### config.mk
export PLATFORM = asap7
export DESIGN_NAME = ps2_device_emu_flat
export DESIGN_NICKNAME = d
export VERILOG_FILES = /design/src/rtl/ps2_dev_pkg.sv /design/src/rtl/ps2_device_emu_if.sv /design/src/rtl/ps2_line_sync.sv /design/src/rtl/ps2_device_emu.sv /design/src/flat_wrapper.sv
export SDC_FILE = /design/constraint.sdc
export NUM_CORES = 1
export LEC_CHECK = 0
export BUFFER_PORTS_ARGS = -buffer_cell BUFx2_ASAP7_75t_R
export CORE_UTILIZATION = 40
export CORNER = TC
export DETAILED_ROUTE_END_ITERATION = 16
export PLACE_DENSITY = 0.58
export SYNTH_ARGS = -nofsm -noshare
export SYNTH_HDL_FRONTEND = slang
export SYNTH_SLANG_ARGS = --single-unit
### constraint.sdc
# times in ps, capacitances in fF
create_clock -name clk -period 360 [get_ports clk]
set_input_delay 18 -clock clk [delete_from_list [all_inputs] [get_ports clk]]
set_output_delay 18 -clock clk [all_outputs]
set_load 2 [all_outputs]
### src/rtl/ps2_dev_pkg.sv
// Shared types and helpers for the PS/2 device-side emulator.
// Holds the FSM state enum, frame sizes, ACK byte and odd-parity helper.
package ps2_dev_pkg;

  typedef enum logic [2:0] {
    IDLE,
    TX_BIT_HI,
    TX_BIT_LO,
    RX_WAIT,
    RX_BIT_HI,
    RX_BIT_LO,
    RX_ACK,
    GAP
  } state_t;

  localparam int FRAME_TX_BITS = 11;
  localparam int FRAME_RX_BITS = 10;
  localparam logic [7:0] ACK_BYTE = 8'hFA;

  // Cycles after releasing clock before the synced level can be trusted
  localparam int INH_GUARD = 3;

  function automatic logic odd_par(input logic [7:0] d);
    return ~^d;
  endfunction

endpackage

### src/rtl/ps2_device_emu_if.sv
// User-side byte interface of the PS/2 device emulator.
// master = user logic, slave = emulator (tx/rx bytes, status).
interface ps2_device_emu_if;
  logic [7:0] tx_data;
  logic       tx_valid;
  logic       tx_ready;
  logic [7:0] rx_data;
  logic       rx_valid;
  logic       rx_err;
  logic       busy;

  modport master (
    output tx_data, tx_valid,
    input  tx_ready, rx_data, rx_valid, rx_err, busy
  );

  modport slave (
    input  tx_data, tx_valid,
    output tx_ready, rx_data, rx_valid, rx_err, busy
  );
endinterface

### src/rtl/ps2_line_sync.sv
// Dual 2-flop synchronizer for the PS/2 clock and data pads.
// Ports: clk, rst_n, clk_in/dat_in raw pads, clk_s/dat_s synced levels.
module ps2_line_sync (
  input  logic clk,
  input  logic rst_n,
  input  logic clk_in,
  input  logic dat_in,
  output logic clk_s,
  output logic dat_s
);
  logic [1:0] c_q;
  logic [1:0] d_q;

  // Reset to 1: an idle (released) bus reads high
  always_ff @(posedge clk or negedge rst_n) begin
    if (!rst_n) begin
      c_q <= 2'b11;
      d_q <= 2'b11;
    end else begin
      c_q <= {c_q[0], clk_in};
      d_q <= {d_q[0], dat_in};
    end
  end

  assign clk_s = c_q[1];
  assign dat_s = d_q[1];
endmodule

### src/rtl/ps2_device_emu.sv
// PS/2 device-side endpoint: generates PS/2 clock, sends bytes to the
// host and receives host command bytes with ACK.
// Ports: clk, resetn (async low), ps2_clk_in/ps2_data_in raw pads,
// ps2_clk_oe/ps2_data_oe open-collector pull-downs, bus (byte iface).
// Option: define PS2_DEV_AUTO_ACK_EN to answer each good RX with 8'hFA.
module ps2_device_emu
  import ps2_dev_pkg::*;
#(
  parameter int HALF_PERIOD_CYC = 2000,
  parameter int GAP_CYC         = 4000
) (
  input  logic clk,
  input  logic resetn,
  input  logic ps2_clk_in,
  input  logic ps2_data_in,
  output logic ps2_clk_oe,
  output logic ps2_data_oe,
  ps2_device_emu_if.slave bus
);
  localparam int HW = $clog2(HALF_PERIOD_CYC + 1);
  localparam int GW = $clog2(GAP_CYC + 1);
  localparam logic [HW-1:0] H_END = HW'(HALF_PERIOD_CYC - 1);
  localparam logic [HW-1:0] H_GRD = HW'(INH_GUARD);
  localparam logic [GW-1:0] G_END = GW'(GAP_CYC - 1);

`ifdef PS2_DEV_AUTO_ACK_EN
  localparam logic AUTO_ACK = 1'b1;
`else
  localparam logic AUTO_ACK = 1'b0;
`endif

  state_t        state;
  logic [HW-1:0] cnt;
  logic [GW-1:0] gcnt;
  logic [3:0]    bitc;
  logic [7:0]    tx_byte;
  logic          tx_pend;
  logic [9:0]    rx_sh;
  logic          up;
  logic          s_clk;
  logic          s_dat;
  logic [10:0]   frame;
  logic          tx_bit;
  logic          h_done;
  logic          rx_bad;

  ps2_line_sync u_sync (
    .clk    (clk),
    .rst_n  (resetn),
    .clk_in (ps2_clk_in),
    .dat_in (ps2_data_in),
    .clk_s  (s_clk),
    .dat_s  (s_dat)
  );

  assign frame  = {1'b1, odd_par(tx_byte), tx_byte, 1'b0};
  assign tx_bit = frame[bitc];
  assign h_done = (cnt == H_END);
  assign rx_bad = (rx_sh[8] != odd_par(rx_sh[7:0])) | ~rx_sh[9];

  // A pending (aborted or auto-ACK) byte blocks new user bytes
  assign bus.tx_ready = up & (state == IDLE) & s_clk & s_dat & ~tx_pend;
  assign bus.busy     = (state != IDLE);

  always_ff @(posedge clk or negedge resetn) begin
    if (!resetn) begin
      state        <= IDLE;
      cnt          <= '0;
      gcnt         <= '0;
      bitc         <= '0;
      tx_byte      <= '0;
      tx_pend      <= 1'b0;
      rx_sh        <= '0;
      up           <= 1'b0;
      ps2_clk_oe   <= 1'b0;
      ps2_data_oe  <= 1'b0;
      bus.rx_data  <= '0;
      bus.rx_valid <= 1'b0;
      bus.rx_err   <= 1'b0;
    end else begin
      up           <= 1'b1;
      bus.rx_valid <= 1'b0;
      cnt          <= cnt + HW'(1);
      gcnt         <= '0;
      // Pads follow the current state one cycle later
      ps2_clk_oe  <= (state == TX_BIT_LO) | (state == RX_BIT_LO) |
                     ((state == RX_ACK) & (bitc == 4'd10));
      ps2_data_oe <= (((state == TX_BIT_HI) | (state == TX_BIT_LO)) & ~tx_bit) |
                     (state == RX_ACK);
      unique case (state)
        IDLE: begin
          cnt  <= '0;
          bitc <= '0;
          if (s_clk && !s_dat) begin
            state <= RX_WAIT;
          end else if (s_clk && s_dat && tx_pend) begin
            state <= TX_BIT_HI;
          end else if (bus.tx_ready && bus.tx_valid) begin
            tx_byte <= bus.tx_data;
            tx_pend <= 1'b1;
            state   <= TX_BIT_HI;
          end
        end
        TX_BIT_HI: begin
          if (!s_clk && cnt >= H_GRD) begin
            // Host inhibit: before parity resend later, else done
            cnt  <= '0;
            bitc <= '0;
            if (bitc < 4'd9) begin
              state <= IDLE;
            end else begin
              tx_pend <= 1'b0;
              state   <= GAP;
            end
          end else if (h_done) begin
            cnt   <= '0;
            state <= TX_BIT_LO;
          end
        end
        TX_BIT_LO: begin
          if (h_done) begin
            cnt <= '0;
            if (bitc == 4'd10) begin
              bitc    <= '0;
              tx_pend <= 1'b0;
              state   <= GAP;
            end else begin
              bitc  <= bitc + 4'd1;
              state <= TX_BIT_HI;
            end
          end
        end
        RX_WAIT: begin
          if (h_done) begin
            cnt   <= '0;
            state <= RX_BIT_LO;
          end
        end
        RX_BIT_LO: begin
          if (h_done) begin
            cnt   <= '0;
            state <= RX_BIT_HI;
          end
        end
        RX_BIT_HI: begin
          if (h_done) begin
            cnt   <= '0;
            rx_sh <= {s_dat, rx_sh[9:1]};
            bitc  <= bitc + 4'd1;
            state <= (bitc == 4'd9) ? RX_ACK : RX_BIT_LO;
          end
        end
        RX_ACK: begin
          // bitc 10: clock-low half, then wraps to 0 for the high half
          if (h_done) begin
            cnt <= '0;
            if (bitc == 4'd10) begin
              bitc <= '0;
            end else begin
              state        <= GAP;
              bus.rx_valid <= 1'b1;
              bus.rx_data  <= rx_sh[7:0];
              bus.rx_err   <= rx_bad;
              if (AUTO_ACK && !rx_bad) begin
                tx_byte <= ACK_BYTE;
                tx_pend <= 1'b1;
              end
            end
          end
        end
        GAP: begin
          cnt  <= '0;
          gcnt <= gcnt + GW'(1);
          if (gcnt == G_END) begin
            state <= IDLE;
          end
        end
      endcase
    end
  end
endmodule
### src/flat_wrapper.sv
// flat-port wrapper written by rule: the top's interface ports become plain ports
module ps2_device_emu_flat import ps2_dev_pkg::*;
#(
  parameter int HALF_PERIOD_CYC = 2000,
  parameter int GAP_CYC         = 4000
)
  (clk, resetn, ps2_clk_in, ps2_data_in, ps2_clk_oe, ps2_data_oe, bus_tx_data, bus_tx_valid, bus_tx_ready, bus_rx_data, bus_rx_valid, bus_rx_err, bus_busy);
  ps2_device_emu_if bus_i ();
  input  logic clk;
  input  logic resetn;
  input  logic ps2_clk_in;
  input  logic ps2_data_in;
  output logic ps2_clk_oe;
  output logic ps2_data_oe;
  input wire logic [$bits(bus_i.tx_data)-1:0] bus_tx_data;
  input wire logic [$bits(bus_i.tx_valid)-1:0] bus_tx_valid;
  output wire logic [$bits(bus_i.tx_ready)-1:0] bus_tx_ready;
  output wire logic [$bits(bus_i.rx_data)-1:0] bus_rx_data;
  output wire logic [$bits(bus_i.rx_valid)-1:0] bus_rx_valid;
  output wire logic [$bits(bus_i.rx_err)-1:0] bus_rx_err;
  output wire logic [$bits(bus_i.busy)-1:0] bus_busy;
  assign bus_i.tx_data = bus_tx_data;
  assign bus_i.tx_valid = bus_tx_valid;
  assign bus_tx_ready = bus_i.tx_ready;
  assign bus_rx_data = bus_i.rx_data;
  assign bus_rx_valid = bus_i.rx_valid;
  assign bus_rx_err = bus_i.rx_err;
  assign bus_busy = bus_i.busy;
  ps2_device_emu #(.HALF_PERIOD_CYC(HALF_PERIOD_CYC), .GAP_CYC(GAP_CYC)) u_core (.clk(clk), .resetn(resetn), .ps2_clk_in(ps2_clk_in), .ps2_data_in(ps2_data_in), .ps2_clk_oe(ps2_clk_oe), .ps2_data_oe(ps2_data_oe), .bus(bus_i));
endmodule
Yosys cells after proc, flatten, opt, wreduce, memory -nomap -nowiden:

Index checks and enable logic that the tools add are counted.

* $add $sub $neg: 3
* order comparisons: 3
* equal/unequal tests: 28
* multiplexer cells: 40
* bitwise operators: 17
* reduce and logical (&&, ||, !) cells: 21

Operators by type and width (number)
* 2-to-1 mux 3 bit: 14
* case mux 11 bit (3 select lines): 1
* 2-to-1 mux 4 bit: 6
* case mux 3 bit (8 select lines): 1
* 2-to-1 mux 11 bit: 2
* case mux 4 bit (5 select lines): 1
* != test 2 bit, second input constant: 8
* XNOR reduction 8 bit: 2
* adder 12 x 1 -> 12 bit, second input constant: 1
* equality test 12 bit, second input constant: 1
* equality test 3 bit, second input constant: 4
* 2-to-1 mux 12 bit: 1
* != test 2 x 1 -> 1 bit, second input constant: 6
* adder 11 x 1 -> 11 bit, second input constant: 1
* equality test 11 bit, second input constant: 1
* >= comparator 11 x 2 -> 1 bit, second input constant: 1
* 2-to-1 mux 1 bit: 11
* AND reduction 9 bit: 1
* equality test 4 bit, second input constant: 2
* AND reduction 8 bit: 1
* AND 1 bit: 6
* equality test 3 x 2 -> 1 bit, second input constant: 2
* NOT 1 bit: 6
* AND reduction 6 bit: 1
* 21 further kinds: 31

* register bits: 66
* input port bits: 13
* output and inout bits: 14
* word-level logic and storage cells: 127

Logic depth before layout (Yosys ltp):

Gate-level depths: netlist of run 1.

* word-level depth: 10
* depth in mapped cells: 8
* gate-level depth less buffers: 6

Cells and area by module:

Synthesis of run 1 repeated with hierarchy kept, for this count alone.

* cell total of the unflattened synthesis: 355
* area total of the unflattened synthesis: 52.546 um^2

Modules (own cells, without submodules)
* ps2_device_emu: times used 1, cells each 346, area an instance 50.695 um^2
* ps2_line_sync: times used 1, cells each 9, area an instance 1.852 um^2

Worst setup path after synthesis of run 1:

OpenSTA, ideal clock, no wires.

* path type: register -> register
* from: reg u_core.cnt[0]
* to: reg u_core.bus.rx_data[0] (netlist name)
* setup time: 18.8 ps
* data arrival time: 301.2 ps
* required time: 341.2 ps
* slack: 40.0 ps
* stages on the path, launching flop included: 8
* buffers on the path: 2
* clock period less this slack: 320.0 ps
* cell sequence: DFFASRHQNx1 -> OR4x2 -> OR5x1 -> NOR2x2 -> AND3x1 -> BUFx6f -> BUFx12f -> OA21x2

* longest elaborated chain between the ends: 2

Ends and longest elaborated chain
* start: declaration: line ps2_device_emu.sv:33 `logic [HW-1:0] cnt;`
* start signal: assignment: line ps2_device_emu.sv:83 `cnt <= cnt + HW'(1);`
* equality test 11 bit: line ps2_device_emu.sv:58 `assign h_done = (cnt == H_END);`
* AND reduction 3 bit (no source line)

No other way between the ends.
A chain may end at the register's enable or synchronous reset.

Worst setup path in the final report of run 1:

* from: reg u_core.cnt[3]
* to: reg u_core.rx_sh[4]

* longest elaborated chain between the ends: 2

Ends and longest elaborated chain
* equality test 11 bit: line ps2_device_emu.sv:58
* AND reduction 2 bit (no source line)
* end signal: assignment: line ps2_device_emu.sv:148 `rx_sh <= {s_dat, rx_sh[9:1]};`
* end: declaration: line ps2_device_emu.sv:38 `logic [9:0] rx_sh;`

No other way between the ends.

==> impl_metrics.py, run 1 <==
metrics = {
    "synthesis": {
        "yosysWarnings": 1,
        "seq_area_frac_synth_pct": 47.97,
        "ys_types": 35,
        "syn_inst": 347,
        "synth_xor_area_share_pct": 5.843,
        "synthesis.area_sq_um": 52.15,
        "yosys.area_share.simple_pct": 26.03,
        "synth_largest_area_cell": "DFFASRHQNx1",
        "synthTopCellsByArea": "DFFASRHQNx1 (48%), NAND2x1 (5.4%), AND3x1 (4.9%)",
        "synth-compound-area-share_pct": 15.29,
        "synth_fa_ha_area_share_pct": 0,
        "ys_seq_elements": 66,
        "yosysTopAreaCellShare_pct": 47.97,
        "synth_area_per_cell_sq_um": 0.1503,
        "synth_comb_area_leader": "simple AND/OR/NAND/NOR gates",
    },
    "power_and_ir_drop": {
        "p_int_uw": 428.5,
        "p_leak_nw": 45.33,
        "p_per_area_nw_per_um2": 10640,
        "seqPwrFrac_pct": 33.2,
        "power_switching_uw": 238.1,
        "power_frac_clock_pct": 24.1,
        "ir_drop_mv": 2.849,
        "p_comb_share_pct": 42.7,
        "switching_share_pct": 35.72,
    },
    "final_layout": {
        "area_growth_pct": 20.10,
        "final_nets": 486,
        "n_fill_cell": 681,
        "diodes": 0,
        "layout_common_cells": "TIEHIx1 (67), DFFASRHQNx1 (66), BUFx2 (50)",
        "drive_gt1_share_pct": 32.91,
        "final_common_cell": "TIEHIx1",
    },
    "sta": {
        "fin_hold_ws_ps": 5.553,
        "fin_crit_ps": 327.5,
        "fin_skew_ps": 4.017,
        "fmax_mhz": 3053,
        "hold_viol": 0,
        "finalSetupTns_ps": 0,
        "worstMarginPinSlew_ps": 130.5,
        "setup_viol": 0,
        "slew_headroom_pct": 59.21,
        "rsz0062_at_grt": "false",
        "finalMaxSlewViolations": 0,
        "finalCritPeriodShare_pct": 90.97,
    },
    "clocking": {
        "clock-root-buffer": "BUFx4",
        "clk_latency_ps": 63,
        "h-tree-depth": 3,
        "post-cts-setup-buffer-count": 0,
        "cts_made_buffers": 9,
        "clk_pin_slew_ps": 20,
        "cts.sinks": 66,
        "cts_tree": "done",
        "clockBufferDepth": 2,
    },
    "setup_path": {
        "crit_type": "reg -> reg",
        "crit_path_start_kind": "register",
        "cp_max_fo": 10,
        "crit_arrival_ps": 372,
        "reg2reg_slack_ps": 33,
        "end_kind": "register",
        "required_ps": 404,
    },
    "routing": {
        "drc": 0,
        "wl_um": 895,
        "drt_iter0_drc": 69,
        "via_per_inst": 6.297,
        "wl_per_cell_um": 1.601,
        "dr.pass1.iters": 3,
        "drtAntennaViolNets": 0,
        "vias": 3520,
    },
    "job": {
        "cap_violations": 0,
    },
    "floorplan": {
        "fp.dieH_um": 13.42,
        "core_area_sq_um": 125.5,
        "die_area_sq_um": 180.0,
        "io_pins": 27,
        "die_x_um": 13.42,
        "rows": 41,
        "initial_core_util_pct": 41.54,
    },
    "grt": {
        "grt_pass1_wl_mm": 1.537,
        "m3_usage_pct": 12.62,
        "grt_pass1_vias": 3297,
        "overflow": 0,
        "grt_util_m2_pct": 15.17,
        "m4_usage_pct": 2.218,
        "grt_max_degree": 50,
        "grt.total_usage_pct": 6.621,
        "top_usage_layer": "M2",
    },
    "placed_design": {
        "numPortBuffers": 26,
        "dpl.hpwl_um": 648,
        "place_congestion": 0.5652,
    },
    "status": {
        "status": "finished clean",
    },
    "min_path": {
        "worstHoldPathType": "in -> reg",
    },
}
==> per-layer routing <==
layer	routed length [um]	part of all wire [%]
M2	377	42
M3	433	48
M4	60	6.7
M5	24	2.7
M6	0	0
M7	0	0
==> repair_timing <==
| action | 4_1_cts | 5_1_grt |
|---|---|---|
| endpoints found under the hold margin | 27 | 0 |
| hold buffers | 24 | 0 |
| resized for setup | 0 | 0 |
==> sequential cells by signal, summed over array words and instances, names as in the netlist <==
signal and flops:
u_core.bus.rx_data 8, u_core.bus.rx_valid 1, u_core.cnt 11, u_core.u_sync.d_q 2
u_core.rx_sh 10, u_core.ps2_clk_oe 1, u_core.up 1, u_core.bitc 4
u_core.ps2_data_oe 1, u_core.gcnt 12, u_core.u_sync.c_q 2, u_core.tx_pend 1
u_core.tx_byte 8, u_core.bus.rx_err 1, u_core.state 3
==> cell families (layout without fill, tap and decap cells) <==
logic type / after synthesis / after routing
AND/OR/NAND/NOR: 149 / 149
XOR/XNOR: 19 / 19
AO/OA/AOI/OAI: 71 / 71
other: 1 / 67
buffers and inverters: 41 / 105
flip-flops: 66 / 66
==> Yosys cell counts <==
cell,instances
AND2x2,23
AND3x1,29
AND4x1,2
AO21x1,17
AO221x1,4
AO22x1,1
AO31x2,1
AO32x1,3
AO33x2,1
AOI211x1,1
AOI21x1,13
BUFx12f,1
BUFx2,6
BUFx3,3
BUFx4f,1
BUFx6f,1
DFFASRHQNx1,66
INVx1,29
NAND2x1,32
NOR2x1,18
NOR2x2,1
NOR3x1,2
OA211x2,8
OA21x2,14
OA22x2,2
OAI21x1,6
OR2x2,10
OR3x1,18
OR4x1,8
OR4x2,1
OR5x1,4
OR5x2,1
TIEHIx1,1
XNOR2x2,12
XOR2x2,7
==> area by class of cell <==
type | instances | area [sq um] | share of cell area (%)
clock buffer | 12 | 1.531 | 2.444
timing repair buffer | 61 | 4.666 | 7.449
inverter | 29 | 1.268 | 2.025
tie | 67 | 2.931 | 4.679
clock inverter | 3 | 0.2333 | 0.3724
multi-input combinational | 239 | 24.60 | 39.27
tap | 82 | 2.391 | 3.818
sequential | 66 | 25.02 | 39.94
==> power by group through the flow <==
stage	Sequential (mW)	Combinational [mW]	Clock (mW)
floorplan	0.224	0.237	0
global placement	0.226	0.280	0
detailed placement	0.226	0.279	0
CTS	0.222	0.285	0.164
global route	0.224	0.298	0.171
finish	0.222	0.284	0.161
==> worst paths after layout <==
kind / to / cells past startpoint / startpoint
hold / removal: u_core.u_sync.c_q[0] / 4 / ps2_clk_in
setup reg to reg: u_core.rx_sh[4] / 5 / u_core.cnt[3]
max in group asynchronous: u_core.u_sync.d_q[0] / 4 / resetn
hold reg to reg: u_core.u_sync.d_q[1] / 1 / u_core.u_sync.d_q[0]
setup / recovery: u_core.rx_sh[4] / 5 / u_core.cnt[3]
min in group asynchronous: u_core.gcnt[1] / 4 / resetn
==> worst max-delay path: stages (launching register included) <==
cell	delay, ps
DFFASRHQNx1	71
OR4x2	59
OR5x2	65
OR4x1	66
AND2x2	35
AOI21x1	12
==> through the flow <==
| stage | utilization, % | area [sq um] | cells | total power [mW] | setup WS (ps) |
|---|---|---|---|---|---|
| 5_1_grt | 49.90 | 62.64 | 559 | 0.6941 | 22.68 |
| 3_5_place_dp | 47.10 | 59.12 | 520 | 0.5056 | 28.32 |
| 4_1_cts | 49.90 | 62.64 | 559 | 0.6705 | 33.12 |
| 6_report | 49.90 | 62.64 | 559 | 0.6667 | 32.50 |
| 2_1_floorplan | - | 55.04 | 413 | 0.4613 | 39.99 |
| 3_3_place_gp | 47.10 | 59.12 | 520 | 0.5056 | 36.38 |
No activity file was read; power rests on OpenSTA's default activity.
==> inputs of run 2 (changes only) <==
PLACE_DENSITY = unset   (was 0.58)
==> run 2 against run 1 <==
- highest routed layer unchanged
- sequential share of layout area decreased by 0.10 points
- combinational power increased by 2%
- clock power barely moved
- sequential power down 2%
- flip-flop and latch count unchanged
- largest power group unchanged
- hold slack lost 1.1 ps
- register-to-register slack about the same
- utilization rose by 0.13 points
- non-clock buffer count rose by 2
==> impl_metrics.py, run 2 (synthesis gave the netlist of run 1 again) <==
metrics = {
    "status": {
        "status": "finished clean",
    },
    "clocking": {
        "cts_resized": 0,
        "cts.sinks": 66,
        "h-tree-depth": 3,
        "cts_made_buffers": 9,
        "cts_tree": "done",
        "clock-root-buffer": "BUFx4",
        "post-cts-setup-buffer-count": 0,
        "clk_pin_slew_ps": 23,
        "clk_latency_ps": 63,
        "clockBufferDepth": 2,
    },
    "floorplan": {
        "rows": 41,
        "io_pins": 27,
        "die_x_um": 13.42,
        "initial_core_util_pct": 41.54,
        "core_area_sq_um": 125.5,
        "die_area_sq_um": 180.0,
        "fp.dieH_um": 13.42,
    },
    "final_layout": {
        "diodes": 0,
        "max_flop_register": "u_core.gcnt",
        "final-seq-area_sq_um": 25.02,
        "final_common_cell": "TIEHIx1",
        "reg_top3": "u_core.gcnt: 12 flops, u_core.cnt: 11 flops, u_core.rx_sh: 10 flops",
        "drive_gt1_share_pct": 33.33,
        "final_nets": 488,
        "n_fill_cell": 688,
        "final_area_sq_um": 62.80,
        "multiInputGateArea_sq_um": 24.60,
        "layout_common_cells": "TIEHIx1 (67), DFFASRHQNx1 (66), BUFx2 (51)",
        "largest_reg_flops": 12,
        "area_growth_pct": 20.41,
        "fin_util_pct": 50.02,
    },
    "sta": {
        "worstMarginPinSlew_ps": 133.0,
        "finalMaxSlewViolations": 0,
        "slew_headroom_pct": 58.44,
        "fmax_mhz": 3059,
        "finalSetupTns_ps": 0,
        "rsz0062_at_grt": "false",
        "fin_skew_ps": 4.529,
        "finalCritPeriodShare_pct": 90.81,
        "fin_crit_ps": 326.9,
        "hold_viol": 0,
        "setup_viol": 0,
        "fin_ws_ps": 33.09,
    },
    "routing": {
        "wl_per_cell_um": 1.584,
        "drc": 0,
        "m3WireLength_um": 428,
        "drtAntennaViolNets": 0,
        "via_per_inst": 6.276,
        "m4_length_um": 70,
        "dr.pass1.iters": 2,
        "wl_um": 890,
        "drt_iter0_drc": 42,
        "vias": 3527,
        "wl_m2_um": 369,
    },
    "grt": {
        "grt_pass1_wl_mm": 1.523,
        "grt_max_degree": 29,
        "overflow": 0,
        "grt.total_usage_pct": 6.587,
        "grt_pass1_vias": 3266,
    },
    "placed_design": {
        "pre_cts_ws_ps": 27.84,
        "place_congestion": 0.5545,
        "dpl.hpwl_um": 653.2,
        "post_dp_cell_area_sq_um": 59.24,
        "numPortBuffers": 26,
    },
    "setup_path": {
        "crit_path_start_kind": "register",
        "crit_arrival_ps": 371,
        "cp_max_fo": 10,
        "required_ps": 404,
        "crit_type": "reg -> reg",
        "end_kind": "register",
    },
    "min_path": {
        "worstHoldPathType": "in -> async",
    },
    "job": {
        "cap_violations": 0,
    },
    "power_and_ir_drop": {
        "power.total_uw": 668.7,
        "p_per_area_nw_per_um2": 10650,
        "p_leak_nw": 45.43,
        "ir_drop_mv": 2.806,
    },
}
[run 2: changes by cell type in the layout (fill, tap and decap cells not counted)]
cell / change
BUFx3: +3
BUFx10: -1
BUFx2: +1
BUFx6f: -1
BUFx8: +1
[run 2: worst max-delay path, stage by stage (launching register included)]
cell and delay, ps:
DFFASRHQNx1 70, OR4x2 58, OR5x2 65, OR4x1 66
AND2x2 35, AOI21x1 12
[run 2: layout make-up]
class / count / area share (%)
Sequential cell: 66 / 39.84
Inverter: 29 / 2.020
Timing Repair Buffer: 63 / 7.616
Tie cell: 67 / 4.667
Clock inverter: 3 / 0.3715
Tap cell: 82 / 3.808
Clock buffer: 13 / 2.508
Multi-Input combinational cell: 239 / 39.17
[run 2: final timing paths]
path | depth (start not counted) | slack (ps) | from | endpoint
min in group clk | 4 | 6 | ps2_data_in | u_core.u_sync.d_q[0]
max in group asynchronous | 4 | 308 | resetn | u_core.cnt[3]
min reg2reg | 1 | 47 | u_core.u_sync.c_q[0] | u_core.u_sync.c_q[1]
max | 5 | 33 | u_core.cnt[3] | u_core.rx_sh[4]
min | 4 | 4 | resetn | u_core.state[2]
max reg2reg | 5 | 33 | u_core.cnt[3] | u_core.rx_sh[4]
[run 2: power by group]
| part | total, mW | switching [mW] | leakage [nW] | internal, mW |
|---|---|---|---|---|
| Combinational | 0.290 | 0.132 | 33.1 | 0.157 |
| Sequential | 0.218 | 0.0280 | 10.1 | 0.190 |
| Clock | 0.161 | 0.0775 | 2.25 | 0.0833 |
[run 2: metrics by stage]
stage,hold slack [ps],cells
6_report,4.459,562
4_1_cts,3.477,562
3_5_place_dp,23.67,522
2_1_floorplan,-8.668,413
5_1_grt,2.646,562
3_3_place_gp,23.49,522
[run 2: layer usage]
| layer | vias up | global-route usage (%) | share of wire, % |
|---|---|---|---|
| M3 | 159 | 12.54 | 48 |
| M7 | - | 0 | 0 |
| M1 | 1378 | - | - |
| M5 | 0 | 2.363 | 2.4 |
| M2 | 1969 | 15.54 | 41 |
| M6 | 0 | 0 | 0 |
| M4 | 21 | 2.130 | 7.9 |
[run 2: timing repair]
action	in CTS	in global routing
setup endpoints to repair	0	0
hold buffers	24	0
endpoints found under the hold margin	33	0
==> inputs of run 3 (changes only) <==
clock period = 340 ps   (was 360 ps; I/O delays follow)
==> run 3 against run 2 <==
- hold slack improved by 0.77 ps
- final cell count rose by 0.53%
- routed wire length rose by 0.79%
==> impl_metrics.py, run 3 (synthesis gave the netlist of run 1 again) <==
metrics = {
    "sta": {
        "finalMaxSlewViolations": 0,
        "worstMarginPinSlew_ps": 101.0,
        "fin_crit_ps": 316.4,
        "hold_viol": 0,
        "fin_hold_ws_ps": 5.227,
        "fin_skew_ps": 3.920,
        "finalCritPeriodShare_pct": 93.07,
        "slew_headroom_pct": 68.43,
        "finalSetupTns_ps": 0,
        "fmax_mhz": 3160,
        "setup_viol": 0,
        "rsz0062_at_grt": "false",
    },
    "routing": {
        "drc": 0,
        "drt_iter0_drc": 95,
        "m4_length_um": 64,
        "via_per_inst": 6.329,
        "vias": 3576,
        "m3WireLength_um": 441,
        "wl_per_cell_um": 1.588,
        "wl_m2_um": 370,
        "drtAntennaViolNets": 0,
        "wl_um": 897,
        "dr.pass1.iters": 4,
    },
    "grt": {
        "grt_max_degree": 34,
        "grt_util_m2_pct": 15.16,
        "overflow": 0,
        "m3_usage_pct": 12.62,
        "top_usage_layer": "M2",
        "grt.total_usage_pct": 6.561,
        "grt_pass1_vias": 3318,
        "m4_usage_pct": 2.174,
        "grt_pass1_wl_mm": 1.521,
    },
    "floorplan": {
        "die_area_sq_um": 180.0,
        "fp.dieH_um": 13.42,
        "core_area_sq_um": 125.5,
        "initial_core_util_pct": 41.54,
        "io_pins": 27,
        "rows": 41,
        "die_x_um": 13.42,
    },
    "final_layout": {
        "n_fill_cell": 672,
        "multiInputGateArea_sq_um": 24.60,
        "area_growth_pct": 21.22,
        "final_common_cell": "TIEHIx1",
        "final_nets": 493,
        "largest_reg_flops": 12,
        "final_area_sq_um": 63.22,
        "final-seq-area_sq_um": 25.02,
        "layout_common_cells": "TIEHIx1 (67), DFFASRHQNx1 (66), BUFx2 (51)",
        "drive_gt1_share_pct": 33.75,
        "diodes": 0,
        "reg_top3": "u_core.gcnt: 12 flops, u_core.cnt: 11 flops, u_core.rx_sh: 10 flops",
        "max_flop_register": "u_core.gcnt",
    },
    "status": {
        "status": "finished clean",
    },
    "setup_path": {
        "crit_type": "reg -> reg",
        "required_ps": 383,
        "crit_path_start_kind": "register",
        "end_kind": "register",
        "reg2reg_slack_ps": 24,
        "cp_max_fo": 10,
        "crit_arrival_ps": 360,
    },
    "clocking": {
        "clk_latency_ps": 62,
        "clock-root-buffer": "BUFx4",
        "cts_tree": "done",
        "clk_pin_slew_ps": 20,
        "cts.sinks": 66,
        "cts_resized": 0,
        "clockBufferDepth": 2,
        "cts_made_buffers": 9,
        "h-tree-depth": 3,
    },
    "job": {
        "cap_violations": 0,
    },
    "power_and_ir_drop": {
        "p_leak_nw": 46.61,
        "ir_drop_mv": 3.991,
        "p_per_area_nw_per_um2": 11150,
    },
    "placed_design": {
        "post_dp_cell_area_sq_um": 59.65,
        "numPortBuffers": 26,
        "dpl.hpwl_um": 647.2,
        "place_congestion": 0.5621,
    },
    "min_path": {
        "worstHoldPathType": "in -> async",
    },
}
-- run 3: worst paths after layout --
path	end	cells after the start	from
max in group asynchronous	u_core.up	5	resetn
hold reg to reg	u_core.u_sync.c_q[1]	1	u_core.u_sync.c_q[0]
setup reg to reg	u_core.rx_sh[2]	5	u_core.cnt[3]
hold / removal	u_core.tx_pend	4	resetn
setup / recovery	u_core.rx_sh[2]	5	u_core.cnt[3]
min in group clk	u_core.u_sync.d_q[0]	4	ps2_data_in
-- run 3: final cells by class --
class,count,share of cell area [%]
tie cells,67,4.636
flip-flops and latches,66,39.58
repair buffers,68,8.326
clock inverters,1,0.1153
multi-input cells,239,38.91
well taps,82,3.782
inverters,29,2.006
clock buffers,13,2.652
-- run 3: where the power goes --
part	leakage [nW]	internal, mW	total (mW)	switching (mW)
registers	10.1	0.201	0.232	0.0301
logic	34.3	0.166	0.304	0.138
clock network	2.24	0.0926	0.170	0.0773
-- run 3: timing repair --
| item | 4_1_cts | 5_1_grt |
|---|---|---|
| setup buffers | 0 | 0 |
| endpoints found under the hold margin | 39 | 0 |
| hold buffers | 25 | 0 |
-- run 3: worst max-delay path: stages, from the launching register on --
cell and delay (ps):
DFFASRHQNx1 68, OR4x2 51, OR5x2 63, OR4x1 67, AND2x2 35, AOI21x1 12
-- run 3: stage by stage --
stage | power [mW] | util (%) | instances | worst slack (ps)
2_1_floorplan | 0.4885 | - | 413 | 19.99
3_3_place_gp | 0.5355 | 47.51 | 526 | 24.73
3_5_place_dp | 0.5357 | 47.51 | 526 | 20.50
4_1_cts | 0.7106 | 50.36 | 565 | 24.79
5_1_grt | 0.7346 | 50.36 | 565 | 14.17
6_report | 0.7051 | 50.36 | 565 | 23.57
-- run 3: metal layers --
metal	part of all wire, %	up-vias
M5	2.2	0
M4	7.1	22
M3	49	139
M6	0	0
M7	0	-
M1	-	1386
M2	41	2029
